**src/rtl/pc_trace_buffer.sv**
```systemverilog
// PC trace recorder: logs PC changes with timestamps into a circular buffer, flags halt, freezes on trigger.
// Optional feature macro: PC_TRACE_DISPLAY_EN (prints each write and the halt event).
module pc_trace_buffer #(
  parameter int unsigned PC_W        = 64,
  parameter int unsigned DEPTH       = 16,
  parameter int unsigned CYC_W       = 32,
  parameter int unsigned STALL_LIMIT = 8,
  parameter int unsigned POST_TRIG   = 4,
  localparam int unsigned IDX_W      = $clog2(DEPTH),
  localparam int unsigned CNT_W      = $clog2(DEPTH) + 1
) (
  input  logic             clk,
  input  logic             rst,
  input  logic [PC_W-1:0]  pc_in,
  input  logic             pc_valid,
  input  logic             clear,
  input  logic             trig_en,
  input  logic [PC_W-1:0]  trig_pc,
  input  logic [IDX_W-1:0] rd_idx,
  output logic [PC_W-1:0]  rd_pc,
  output logic [CYC_W-1:0] rd_cycle,
  output logic             rd_err,
  output logic [CNT_W-1:0] count,
  output logic             wrapped,
  output logic             halted,
  output logic             frozen,
  output logic [CYC_W-1:0] cycle_count
);

  localparam int unsigned SW = $clog2(STALL_LIMIT + 1);
  localparam int unsigned PW = $clog2(POST_TRIG + 2);

  typedef enum logic [1:0] {ARMED, POST, FROZEN} state_t;

  state_t            state_q, state_d;
  logic [PW-1:0]     post_q, post_d;
  logic [IDX_W-1:0]  wr_ptr_q, wr_ptr_d;
  logic [PC_W-1:0]   last_pc_q, last_pc_d;
  logic              first_q, first_d;
  logic [SW-1:0]     stall_q, stall_d;
  logic [CNT_W-1:0]  count_d;
  logic              wrapped_d, halted_d, frozen_d;

  logic [PC_W-1:0]   mem_pc  [DEPTH];
  logic [CYC_W-1:0]  mem_cyc [DEPTH];

  logic              wr_c, match_c, wr_en_c, rd_bad_c;
  logic [IDX_W-1:0]  rd_addr_c;

  assign wr_c      = pc_valid && (state_q != FROZEN) && (first_q || (pc_in != last_pc_q));
  assign match_c   = pc_valid && !first_q && (pc_in == last_pc_q);
  assign wr_en_c   = wr_c && !clear;
  assign rd_addr_c = wr_ptr_q - IDX_W'(count) + rd_idx;
  assign rd_bad_c  = CNT_W'(rd_idx) >= count;

  // State register
  always_ff @(posedge clk or negedge rst) begin
    if (!rst) begin
      state_q <= ARMED;
      post_q  <= '0;
    end else begin
      state_q <= state_d;
      post_q  <= post_d;
    end
  end

  // Next-state logic: trigger arms the post-trigger window, its last write freezes
  always_comb begin
    state_d = state_q;
    post_d  = post_q;
    if (clear) begin
      state_d = ARMED;
    end else if (wr_c) begin
      case (state_q)
        ARMED: begin
          if (trig_en && (pc_in == trig_pc)) begin
            if (POST_TRIG == 0) begin
              state_d = FROZEN;
            end else begin
              state_d = POST;
              post_d  = PW'(POST_TRIG);
            end
          end
        end
        POST: begin
          post_d = post_q - PW'(1);
          if (post_q == PW'(1)) state_d = FROZEN;
        end
        default: ;
      endcase
    end
  end

  // Output / datapath next values
  always_comb begin
    count_d   = count;
    wr_ptr_d  = wr_ptr_q;
    last_pc_d = last_pc_q;
    first_d   = first_q;
    stall_d   = stall_q;
    wrapped_d = wrapped;
    halted_d  = halted;
    if (clear) begin
      count_d   = '0;
      wr_ptr_d  = '0;
      first_d   = 1'b1;
      stall_d   = '0;
      wrapped_d = 1'b0;
      halted_d  = 1'b0;
    end else begin
      if (wr_c) begin
        wr_ptr_d  = wr_ptr_q + IDX_W'(1);
        last_pc_d = pc_in;
        first_d   = 1'b0;
        stall_d   = '0;
        if (count == CNT_W'(DEPTH)) wrapped_d = 1'b1;
        else                        count_d   = count + CNT_W'(1);
      end else if (match_c && (stall_q != SW'(STALL_LIMIT))) begin
        stall_d = stall_q + SW'(1);
      end
      if (stall_d == SW'(STALL_LIMIT)) halted_d = 1'b1;
    end
    frozen_d = (state_d == FROZEN);
  end

  always_ff @(posedge clk or negedge rst) begin
    if (!rst) begin
      count       <= '0;
      wr_ptr_q    <= '0;
      last_pc_q   <= '0;
      first_q     <= 1'b1;
      stall_q     <= '0;
      wrapped     <= 1'b0;
      halted      <= 1'b0;
      frozen      <= 1'b0;
      cycle_count <= '0;
      rd_pc       <= '0;
      rd_cycle    <= '0;
      rd_err      <= 1'b0;
    end else begin
      count       <= count_d;
      wr_ptr_q    <= wr_ptr_d;
      last_pc_q   <= last_pc_d;
      first_q     <= first_d;
      stall_q     <= stall_d;
      wrapped     <= wrapped_d;
      halted      <= halted_d;
      frozen      <= frozen_d;
      cycle_count <= cycle_count + CYC_W'(1);
      rd_err      <= rd_bad_c;
      rd_pc       <= rd_bad_c ? '0 : mem_pc[rd_addr_c];
      rd_cycle    <= rd_bad_c ? '0 : mem_cyc[rd_addr_c];
    end
  end

  // Storage is masked by count, so it carries no reset
  always_ff @(posedge clk) begin
    if (wr_en_c) begin
      mem_pc[wr_ptr_q]  <= pc_in;
      mem_cyc[wr_ptr_q] <= cycle_count;
    end
  end

`ifdef PC_TRACE_DISPLAY_EN
  always_ff @(posedge clk) begin
    if (rst && wr_en_c) $display("%0t PC=%h cyc=%0d", $time, pc_in, cycle_count);
    if (rst && halted_d && !halted) $display("HALT PC=%h", last_pc_q);
  end
`else
  // Default build emits no trace output
`endif

endmodule

```
**config.mk**
```make
export PLATFORM = asap7
export DESIGN_NAME = pc_trace_buffer
export DESIGN_NICKNAME = d
export VERILOG_FILES = /design/src/rtl/pc_trace_buffer.sv
export SDC_FILE = /design/constraint.sdc
export NUM_CORES = 1
export LEC_CHECK = 0
export ABC_AREA = 1
export BUFFER_PORTS_ARGS = -buffer_cell BUFx3_ASAP7_75t_R
export CORE_MARGIN = 2.5
export CORE_UTILIZATION = 55
export CORNER = TC
export DETAILED_ROUTE_END_ITERATION = 8
export GPL_TIMING_DRIVEN = 1
export HOLD_SLACK_MARGIN = 12.0
export PLACE_DENSITY = 0.74
export REMOVE_ABC_BUFFERS = 1
export SLEW_MARGIN = 25
export SYNTH_ARGS = -nofsm -noshare
export SYNTH_HDL_FRONTEND = slang
export SYNTH_SLANG_ARGS = --single-unit
```
**constraint.sdc**
```tcl
# times in ps, capacitances in fF
create_clock -name clk -period 611 [get_ports clk]
set_clock_uncertainty 15 [all_clocks]
set_input_delay 61.1 -clock clk [delete_from_list [all_inputs] [get_ports clk]]
set_output_delay 61.1 -clock clk [all_outputs]
set_load 2 [all_outputs]
```
==> results.sh, run 1 <==
export IMPL_design_core_area_sq_mm=0.00271
export IMPL_vias=107000
export IMPL_crit_type="flop to flop"
export IMPL_rsz0062_at_grt="false"
export IMPL_cts_setup_buffers=0
export IMPL_tightest_slew_ps=318
export IMPL_slowest_delay_ps=76
export IMPL_wl_um=39600
export IMPL_drc=0
export IMPL_n_antenna_cell=0
export IMPL_clock_sinks=1751
export IMPL_cp_arrival_ps=653
export IMPL_h_tree_depth=3
export IMPL_gp_congestion=0.619
export IMPL_p_int_mw=6.93
export IMPL_rows=192
export IMPL_grt_pass1_vias=95900
export IMPL_ant_nets=0
export IMPL_grt_max_degree=130
export IMPL_irDropWorstVdd_uv=3220
export IMPL_min_path_type="input pin to flop"
export IMPL_dieArea_sq_mm=0.00328
export IMPL_synthFlopType="DFFHQNx1"
export IMPL_final_hold_violation_count=0
export IMPL_multiInputGateArea_sq_um=799
export IMPL_netlist_instances=11900
export IMPL_fmax_mhz=1700
export IMPL_gr_total_overflow=0
export IMPL_clock_latency_ps=107
export IMPL_path_clk_slew_ps=17
export IMPL_yosysUniqueCellTypes=39
export IMPL_fillers=13400
export IMPL_cts_root_buf="BUFx16f"
export IMPL_die_h_um=57.3
export IMPL_final_cells=12600
export IMPL_drtPass1Iterations=5
export IMPL_cts_tree="done"
export IMPL_netlist_area_leader_share_pct=29.8
export IMPL_avgViaCountPerCell=8.53
export IMPL_final_nets=12100
export IMPL_synth_common_cells="AO21x1, NAND2x1, DFFHQNx1"
export IMPL_areaGrowthSynthToFinish_pct=4.26
export IMPL_leakage_nw=1350
export IMPL_crit_fanout=55
export IMPL_crit_top_cell="AO21x1"
export IMPL_start_util_pct=55.6
export IMPL_slew_violations=0
export IMPL_startpoint_type="flop"
export IMPL_drt_iter0_drc=2380
export IMPL_p_sw_mw=3.00
export IMPL_wl_per_cell_um=3.14
export IMPL_drive_gt1_share_pct=11.7
export IMPL_timing_hold_ws_ps=32.3
export IMPL_numCtsBuffers=97
export IMPL_yosys_warnings=1
export IMPL_crit_path_end_kind="flop"
export IMPL_finalCritPeriodShare_pct=96.5
export IMPL_slowest_stage="FAx1"
export IMPL_dp_cells=12300
export IMPL_hpwl_um=24800
export IMPL_grt_total_usage_pct=13.9
export IMPL_cp_required_ps=675
export IMPL_swShare_pct=30.2
export IMPL_period_minus_slack_ps=590
export IMPL_status="complete, no violations"
export IMPL_clockBufferDepth=3
export IMPL_pwr_share_comb_pct=29.2
export IMPL_p_per_area_mw_per_mm2=6340
export IMPL_grt_pass1_wl_um=57800
export IMPL_maxCapViolations=0
export IMPL_clock_power_share_pct=33.2
export IMPL_syn_area_sq_mm=0.00150
export IMPL_port_buffers=273
export IMPL_cp_cell_sequence="INVx1 -> FAx1 -> FAx1 -> BUFx6f -> INVx4 -> BUFx6f -> BUFx6f -> AO21x1 -> AO21x1 -> AO21x1 -> AO21x1 -> AOI21x1"
export IMPL_p_seq_share_pct=37.6
export IMPL_register_area_sq_um=529
export IMPL_setup_viol=0
export IMPL_synth_area_leaders="DFFHQNx1, AO21x1, NAND3x1"
export IMPL_synthArstFlopShare_pct=12.3
export IMPL_synth_seq_area_share_pct=35.2
export IMPL_ys_ff_latch=1751
export IMPL_yosysMostFrequentCell="AO21x1"
export IMPL_synth_area_per_cell_sq_um=0.126
export IMPL_die_w_um=57.3
export IMPL_io_pins=274
export IMPL_maxSlewHeadroom_pct=0.650
export IMPL_yosys_area_top_type="DFFHQNx1"
==> per-stage QoR <==
step	TNS (ps)	util (%)	total power, mW	setup slack, ps	area (sq um)
6_report	0	57.9	9.93	21.4	1570
5_1_grt	0	57.9	10.1	2.75	1570
4_1_cts	0	57.8	9.88	40.2	1560
3_5_place_dp	0	55.3	6.67	46.9	1500
3_3_place_gp	0	55.3	6.65	50.2	1500
2_1_floorplan	-9592050	-	6.38	-9019	1400
==> critical path, delay by kind of cell (launching register included) <==
kind | cells | cell delay, ps
AO/OA/AOI/OAI | 5 | 122
adder cells (fa/ha/maj) | 2 | 150
flip-flops | 1 | 72
buffers and inverters | 5 | 148
==> layer usage <==
layer	GRT usage [%]	routed length (um)
M4	3.92	6070
M3	28.6	19200
M6	0	12
M5	2.47	1060
M7	0	0
M2	32.6	13200
==> layout make-up <==
type                       instances  share of cell area [%]
inverter                        1435                    4.03
sequential                      1751                    33.8
clock buffer                     159                    3.50
clock inverter                    23                   0.162
tap                              578                    1.07
multi-input combinational       7562                    51.0
timing repair buffer             879                    5.91
tie                              215                   0.600
==> flip-flops by register name, summed over array words and instances (netlist names) <==
| signal | flops |
|---|---|
| last_pc_q | 64 |
| stall_q | 4 |
| state_q | 2 |
| rd_err | 1 |
| halted | 1 |
| mem_pc | 1024 |
| first_q | 1 |
| wrapped | 1 |
| wr_ptr_q | 4 |
| post_q | 3 |
| mem_cyc | 512 |
| rd_pc | 64 |
| rd_cycle | 32 |
| count | 5 |
| cycle_count | 32 |
| frozen | 1 |
==> logic make-up after synthesis <==
family	after synthesis	synth area share (%)
AOI/OAI and AO/OA	3783	24.6
xor gates and xnor gates	156	1.66
adders and majority gates	4	0.0543
buffers and inverters	2601	11.7
DFF	1751	35.2
other	1	0.00291
and+or+nand+nor	3619	26.8
==> cell usage in the layout (no fill, tap or decap), types with 5 or more instances in the layout <==
cell type    instances
BUFx3              542
BUFx24             119
AND2x2             129
OAI21x1           1169
BUFx6f             158
OR3x1              295
AND3x1              33
NOR2x2               6
BUFx2              148
INVx4                9
AO21x1            2472
BUFx4f              15
INVx1             1426
TIEHIx1            215
AOI22x1              6
OA21x2              11
NAND3x1           1167
OA211x2              6
DFFASRHQNx1        215
NAND2x1           1577
BUFx10              43
AND4x1              17
OR2x2               14
NOR3x1               5
INVx3               14
BUFx16f             10
AOI21x1            110
XNOR2x2             51
NOR2x1             359
XOR2x2             105
DFFHQNx1          1536
==> final timing paths <==
path / startpoint / to / slack [ps] / cells after the start
min in group asynchronous: rst / rd_pc[15] / 36 / 5
worst min register to register: mem_cyc[3][30] / mem_cyc[3][30] / 47 / 3
max in group asynchronous: rst / rd_cycle[13] / 417 / 7
worst min-delay path: pc_in[54] / last_pc_q[54] / 32 / 4
worst max-delay path: count[1] / rd_pc[45] / 21 / 12
worst max register to register: count[1] / rd_pc[45] / 21 / 12
==> what timing repair did <==
| item | CTS | global route |
|---|---|---|
| hold buffers | 136 | 0 |
| endpoints found under the hold margin | 996 | 0 |
| endpoints found under the setup margin | 0 | 6 |
==> power by group through the flow <==
stage | sequential (mW) | combinational (mW) | clock (mW)
after floorplan | 3.82 | 2.56 | 0
after global placement | 3.84 | 2.81 | 0
after detailed placement | 3.84 | 2.83 | 0
after CTS | 3.74 | 2.86 | 3.29
after global routing | 3.74 | 2.99 | 3.39
final | 3.73 | 2.90 | 3.30
Note: power is estimated with default switching activity, not from simulation.
==> inputs of run 2 (changes only) <==
Settings changed: BUFFER_PORTS_ARGS -buffer_cell BUFx3_ASAP7_75t_R to -buffer_cell BUFx2_ASAP7_75t_R.
==> results.sh, run 2 (synthesized netlist as in run 1, its figures left out) <==
export IMPL_crit_fanout=87
export IMPL_reg2reg_depth=11
export IMPL_m2_length_um=13200
export IMPL_dr_wl_m3_um=19300
export IMPL_crit_buf_inv=3
export IMPL_startpoint="wr_ptr_q[0]"
export IMPL_cp_required_ps=671
export IMPL_dp_slack_ps=-14.7
export IMPL_final_nets=12000
export IMPL_drtPass1Iterations=4
export IMPL_drive_gt1_share_pct=11.4
export IMPL_dp_cells=12300
export IMPL_ant_nets=0
export IMPL_register_area_sq_um=529
export IMPL_leakage_nw=1330
export IMPL_multiInputGateArea_sq_um=799
export IMPL_reg_top3="mem_pc x1024, mem_cyc x512"
export IMPL_status="complete, no violations"
export IMPL_vias=107000
export IMPL_final_cell_mix="AO21x1, NAND2x1, DFFHQNx1, INVx1, OAI21x1"
export IMPL_cp_arrival_ps=650
export IMPL_min_path_type="input pin to flop"
export IMPL_fillers=13500
export IMPL_final_hold_violation_count=0
export IMPL_rsz0062_at_grt="false"
export IMPL_r2r_end="rd_cycle[29]"
export IMPL_period_minus_slack_ps=590
export IMPL_wl_um=39500
export IMPL_maxCapViolations=0
export IMPL_path_depth=11
export IMPL_endpoint="rd_cycle[29]"
export IMPL_slowest_stage="DFFASRHQNx1"
export IMPL_tightest_slew_ps=296
export IMPL_fin_ws_ps=21.0
export IMPL_hpwl_um=24900
export IMPL_fmax_mhz=1690
export IMPL_slowest_delay_ps=101
export IMPL_grt_pass1_vias=96200
export IMPL_rrSetupSlack_ps=21
export IMPL_p_per_area_mw_per_mm2=6310
export IMPL_grt_pass1_wl_um=57700
export IMPL_crit_type="flop to flop"
export IMPL_port_buffers=273
export IMPL_topRoutingLayerUsed="M7"
export IMPL_slew_violations=0
export IMPL_largest_reg_flops=1024
export IMPL_cts_root_buf="BUFx16f"
export IMPL_regMostFlops="mem_pc"
export IMPL_start_util_pct=55.6
export IMPL_finalCritPeriodShare_pct=96.6
export IMPL_n_antenna_cell=0
export IMPL_drc=0
export IMPL_maxSlewHeadroom_pct=7.48
export IMPL_worst_path_dominant_cell_family="buffers and inverters"
export IMPL_setup_viol=0
export IMPL_design_core_area_sq_mm=0.00271
export IMPL_crit_top_cell="AO21x1"
export IMPL_clock_latency_ps=109
export IMPL_gp_congestion=0.601
export IMPL_startpoint_type="flop"
export IMPL_grt_total_usage_pct=13.9
export IMPL_gr_total_overflow=0
export IMPL_h_tree_depth=3
export IMPL_final_common_cell="AO21x1"
export IMPL_areaGrowthSynthToFinish_pct=3.68
export IMPL_die_h_um=57.3
export IMPL_clockBufferDepth=3
export IMPL_crit_path_end_kind="flop"
export IMPL_cp_cell_sequence="XNOR2x2 -> NAND2x1 -> NAND2x2 -> BUFx3 -> BUFx10 -> BUFx24 -> AO21x1 -> AO21x1 -> AO21x1 -> AO21x1 -> AOI21x1"
export IMPL_io_pins=274
export IMPL_clock_sinks=1751
export IMPL_grt_max_degree=158
export IMPL_irDropWorstVdd_uv=3760
export IMPL_cts_tree="done"
export IMPL_dieArea_sq_mm=0.00328
export IMPL_wl_per_cell_um=3.14
export IMPL_r2r_start="wr_ptr_q[0]"
export IMPL_path_clk_slew_ps=17
export IMPL_rows=192
export IMPL_final_cells=12600
export IMPL_wl_m4_um=5910
export IMPL_numCtsBuffers=98
export IMPL_avgViaCountPerCell=8.53
export IMPL_drt_iter0_drc=2182
export IMPL_die_w_um=57.3
[run 2: cell count changes in the layout (fill, tap and decap cells not counted), sizes merged]
cell,before,now
BUF,1038,997
CKINVDC,2,1
INV,1456,1462
[run 2: tightest hold or removal path, cell delays in order]
cell     delay [ps]
BUFx2            23
BUFx3            41
NAND3x1          28
NAND2x1           9
[run 2: timing repair]
item / CTS / global route
endpoints found under the setup margin: 86 / 0
setup buffers: 1 / 0
endpoints found under the hold margin: 778 / 0
hold buffers: 110 / 0
[run 2: where the power goes]
part	total [mW]	switching [mW]	internal, mW
logic	2.90	1.59	1.30
registers	3.73	0.125	3.61
clock network	3.21	1.29	1.92
[run 2: worst min-delay path by stage]
| stage | start | endpoint | slack (ps) | cells after the start |
|---|---|---|---|---|
| floorplan | rst | first_q | 19 | 0 |
| global placement | mem_cyc[3][30] | mem_cyc[3][30] | 46 | 3 |
| detailed placement | mem_cyc[3][30] | mem_cyc[3][30] | 47 | 3 |
| CTS | pc_in[33] | mem_pc[14][33] | 12 | 6 |
| global route | pc_in[24] | mem_pc[12][24] | 23 | 4 |
| finish | pc_in[24] | mem_pc[12][24] | 27 | 4 |
[run 2: layer usage]
metal	global-route usage [%]	up-vias
M1	-	38300
M2	32.2	59500
M3	28.6	8601
M4	4.03	720
M5	2.50	20
M6	0.0298	4
M7	0	-
[run 2: cell type report]
class                           instances  area share [%]
Multi-Input combinational cell       7562            51.3
Tap cell                              578            1.08
Inverter                             1435            4.05
Tie cell                              215           0.603
Sequential cell                      1751            34.0
Clock buffer                          154            3.36
Clock inverter                         28           0.181
Timing Repair Buffer                  843            5.52
[run 2: through the flow]
stage / hold WS, ps / setup TNS [ps] / utilization, % / area, sq um / total power, mW
after floorplan: 19.4 / -9592050 / - / 1400 / 6.38
after global placement: 46.3 / -170 / 55.1 / 1490 / 6.64
after detailed placement: 47.0 / -464 / 55.1 / 1490 / 6.66
after CTS: 12.0 / 0 / 57.5 / 1560 / 9.78
after global routing: 23.1 / 0 / 57.6 / 1560 / 10.0
final: 27.1 / 0 / 57.6 / 1560 / 9.84
==> inputs of run 3 (changes only) <==
Settings changed: CTS_BUF_LIST set to BUFx16f_ASAP7_75t_R.
==> results.sh, run 3 (synthesized netlist as in run 1, its figures left out) <==
export IMPL_rows=192
export IMPL_crit_path_end_kind="flop"
export IMPL_cts_tree="done"
export IMPL_fin_ws_ps=9.00
export IMPL_leakage_nw=1300
export IMPL_dp_cells=12300
export IMPL_drive_gt1_share_pct=11.2
export IMPL_irDropWorstVdd_uv=3050
export IMPL_wl_per_cell_um=3.13
export IMPL_final_hold_violation_count=0
export IMPL_drtPass1Iterations=7
export IMPL_reg_top3="mem_pc x1024, mem_cyc x512"
export IMPL_port_buffers=273
export IMPL_grt_pass1_wl_um=57500
export IMPL_regMostFlops="mem_pc"
export IMPL_io_pins=274
export IMPL_maxSlewHeadroom_pct=15.9
export IMPL_dp_slack_ps=-14.7
export IMPL_clock_sinks=1751
export IMPL_fmax_mhz=1660
export IMPL_tightest_slew_ps=269
export IMPL_period_minus_slack_ps=602
export IMPL_drc=0
export IMPL_largest_reg_flops=1024
export IMPL_status="complete, no violations"
export IMPL_finalPower_mw=9.13
export IMPL_grt_pass1_vias=96100
export IMPL_topRoutingLayerUsed="M7"
export IMPL_final_nets=12000
export IMPL_post_route_cell_area_sq_mm=0.00154
export IMPL_grt_total_usage_pct=13.8
export IMPL_m2_length_um=13100
export IMPL_drt_iter0_drc=2026
export IMPL_final_cell_mix="AO21x1, NAND2x1, DFFHQNx1, INVx1, OAI21x1"
export IMPL_crit_type="flop to flop"
export IMPL_startpoint_type="flop"
export IMPL_placed_area_sq_mm=0.00149
export IMPL_min_path_type="input pin to asynchronous set/reset pin"
export IMPL_n_antenna_cell=0
export IMPL_setup_viol=0
export IMPL_die_w_um=57.3
export IMPL_dieArea_sq_mm=0.00328
export IMPL_crit_fanout=91
export IMPL_p_per_area_mw_per_mm2=5920
export IMPL_dr_wl_m3_um=19200
export IMPL_areaGrowthSynthToFinish_pct=2.57
export IMPL_start_util_pct=55.6
export IMPL_cts_root_buf="BUFx16f"
export IMPL_timing_hold_ws_ps=30.5
export IMPL_cp_arrival_ps=659
export IMPL_slew_violations=0
export IMPL_grt_max_degree=158
export IMPL_gp_congestion=0.601
export IMPL_vias=107000
export IMPL_gr_total_overflow=0
export IMPL_design_core_area_sq_mm=0.00271
export IMPL_cp_required_ps=668
export IMPL_rsz0062_at_grt="false"
export IMPL_h_tree_depth=3
export IMPL_final_cells=12600
export IMPL_die_h_um=57.3
export IMPL_final_common_cell="AO21x1"
export IMPL_wl_m4_um=5910
export IMPL_avgViaCountPerCell=8.51
export IMPL_hpwl_um=24900
export IMPL_numCtsBuffers=98
export IMPL_path_clk_slew_ps=20
export IMPL_ant_nets=0
export IMPL_wl_um=39300
export IMPL_finalCritPeriodShare_pct=98.5
export IMPL_maxCapViolations=0
export IMPL_clock_latency_ps=106
export IMPL_clockBufferDepth=3
## run 3: cell types whose count changed in the layout (fill, tap and decap cells not counted), sizes merged
cell	delta
BUF	-62
CKINVDC	+1
INV	+51
## run 3: power by group
group / switching [mW] / internal [mW] / total, mW
sequential: 0.125 / 3.61 / 3.73
combinational: 1.59 / 1.30 / 2.89
clock: 1.29 / 1.22 / 2.51
## run 3: worst max-delay path, stage by stage, from the launching register on
cell,delay (ps)
DFFASRHQNx1,101
XNOR2x2,52
NAND2x1,17
NAND2x2,27
BUFx3,37
BUFx10,44
BUFx24,57
AO21x1,49
AO21x1,23
AO21x1,21
AO21x1,23
AOI21x1,14
## run 3: layout make-up
type                    instances  area, sq um
clock buffers                 104         33.4
clock inverters                80         6.09
fillers                     13600         1160
inverters                    1435         63.2
multi-input cells            7562          799
flip-flops and latches       1751          529
well taps                     578         16.9
tie cells                     215         9.40
repair buffers                831         85.1
## run 3: metal layers
layer / track usage (%) / vias to the layer above
M3: 28.5 / 8473
M7: 0 / -
M5: 2.58 / 16
M2: 32.0 / 59400
M6: 0 / 2
M4: 4.13 / 715
M1: - / 38300
## run 3: repair_timing
action,CTS,global route
endpoints found under the setup margin,86,0
hold buffers,99,0
setup buffers,1,0
endpoints found under the hold margin,714,0
## run 3: per-stage QoR
stage	util, %	TNS [ps]
after global routing	57.0	0
after CTS	56.9	0
after global placement	55.1	-170
after detailed placement	55.1	-464
after floorplan	-	-9592050
final	57.0	0
## run 3: worst paths after layout
path                       slack (ps)           from  depth (start not counted)             end
max                                 9    wr_ptr_q[0]                         11    rd_cycle[25]
min                                30            rst                          5    rd_cycle[10]
max reg2reg                         9    wr_ptr_q[0]                         11    rd_cycle[25]
min reg2reg                        47  mem_cyc[4][8]                          3   mem_cyc[4][8]
max in group asynchronous         470            rst                          5   last_pc_q[26]
min in group clk                   31      pc_in[18]                          4  mem_pc[13][18]
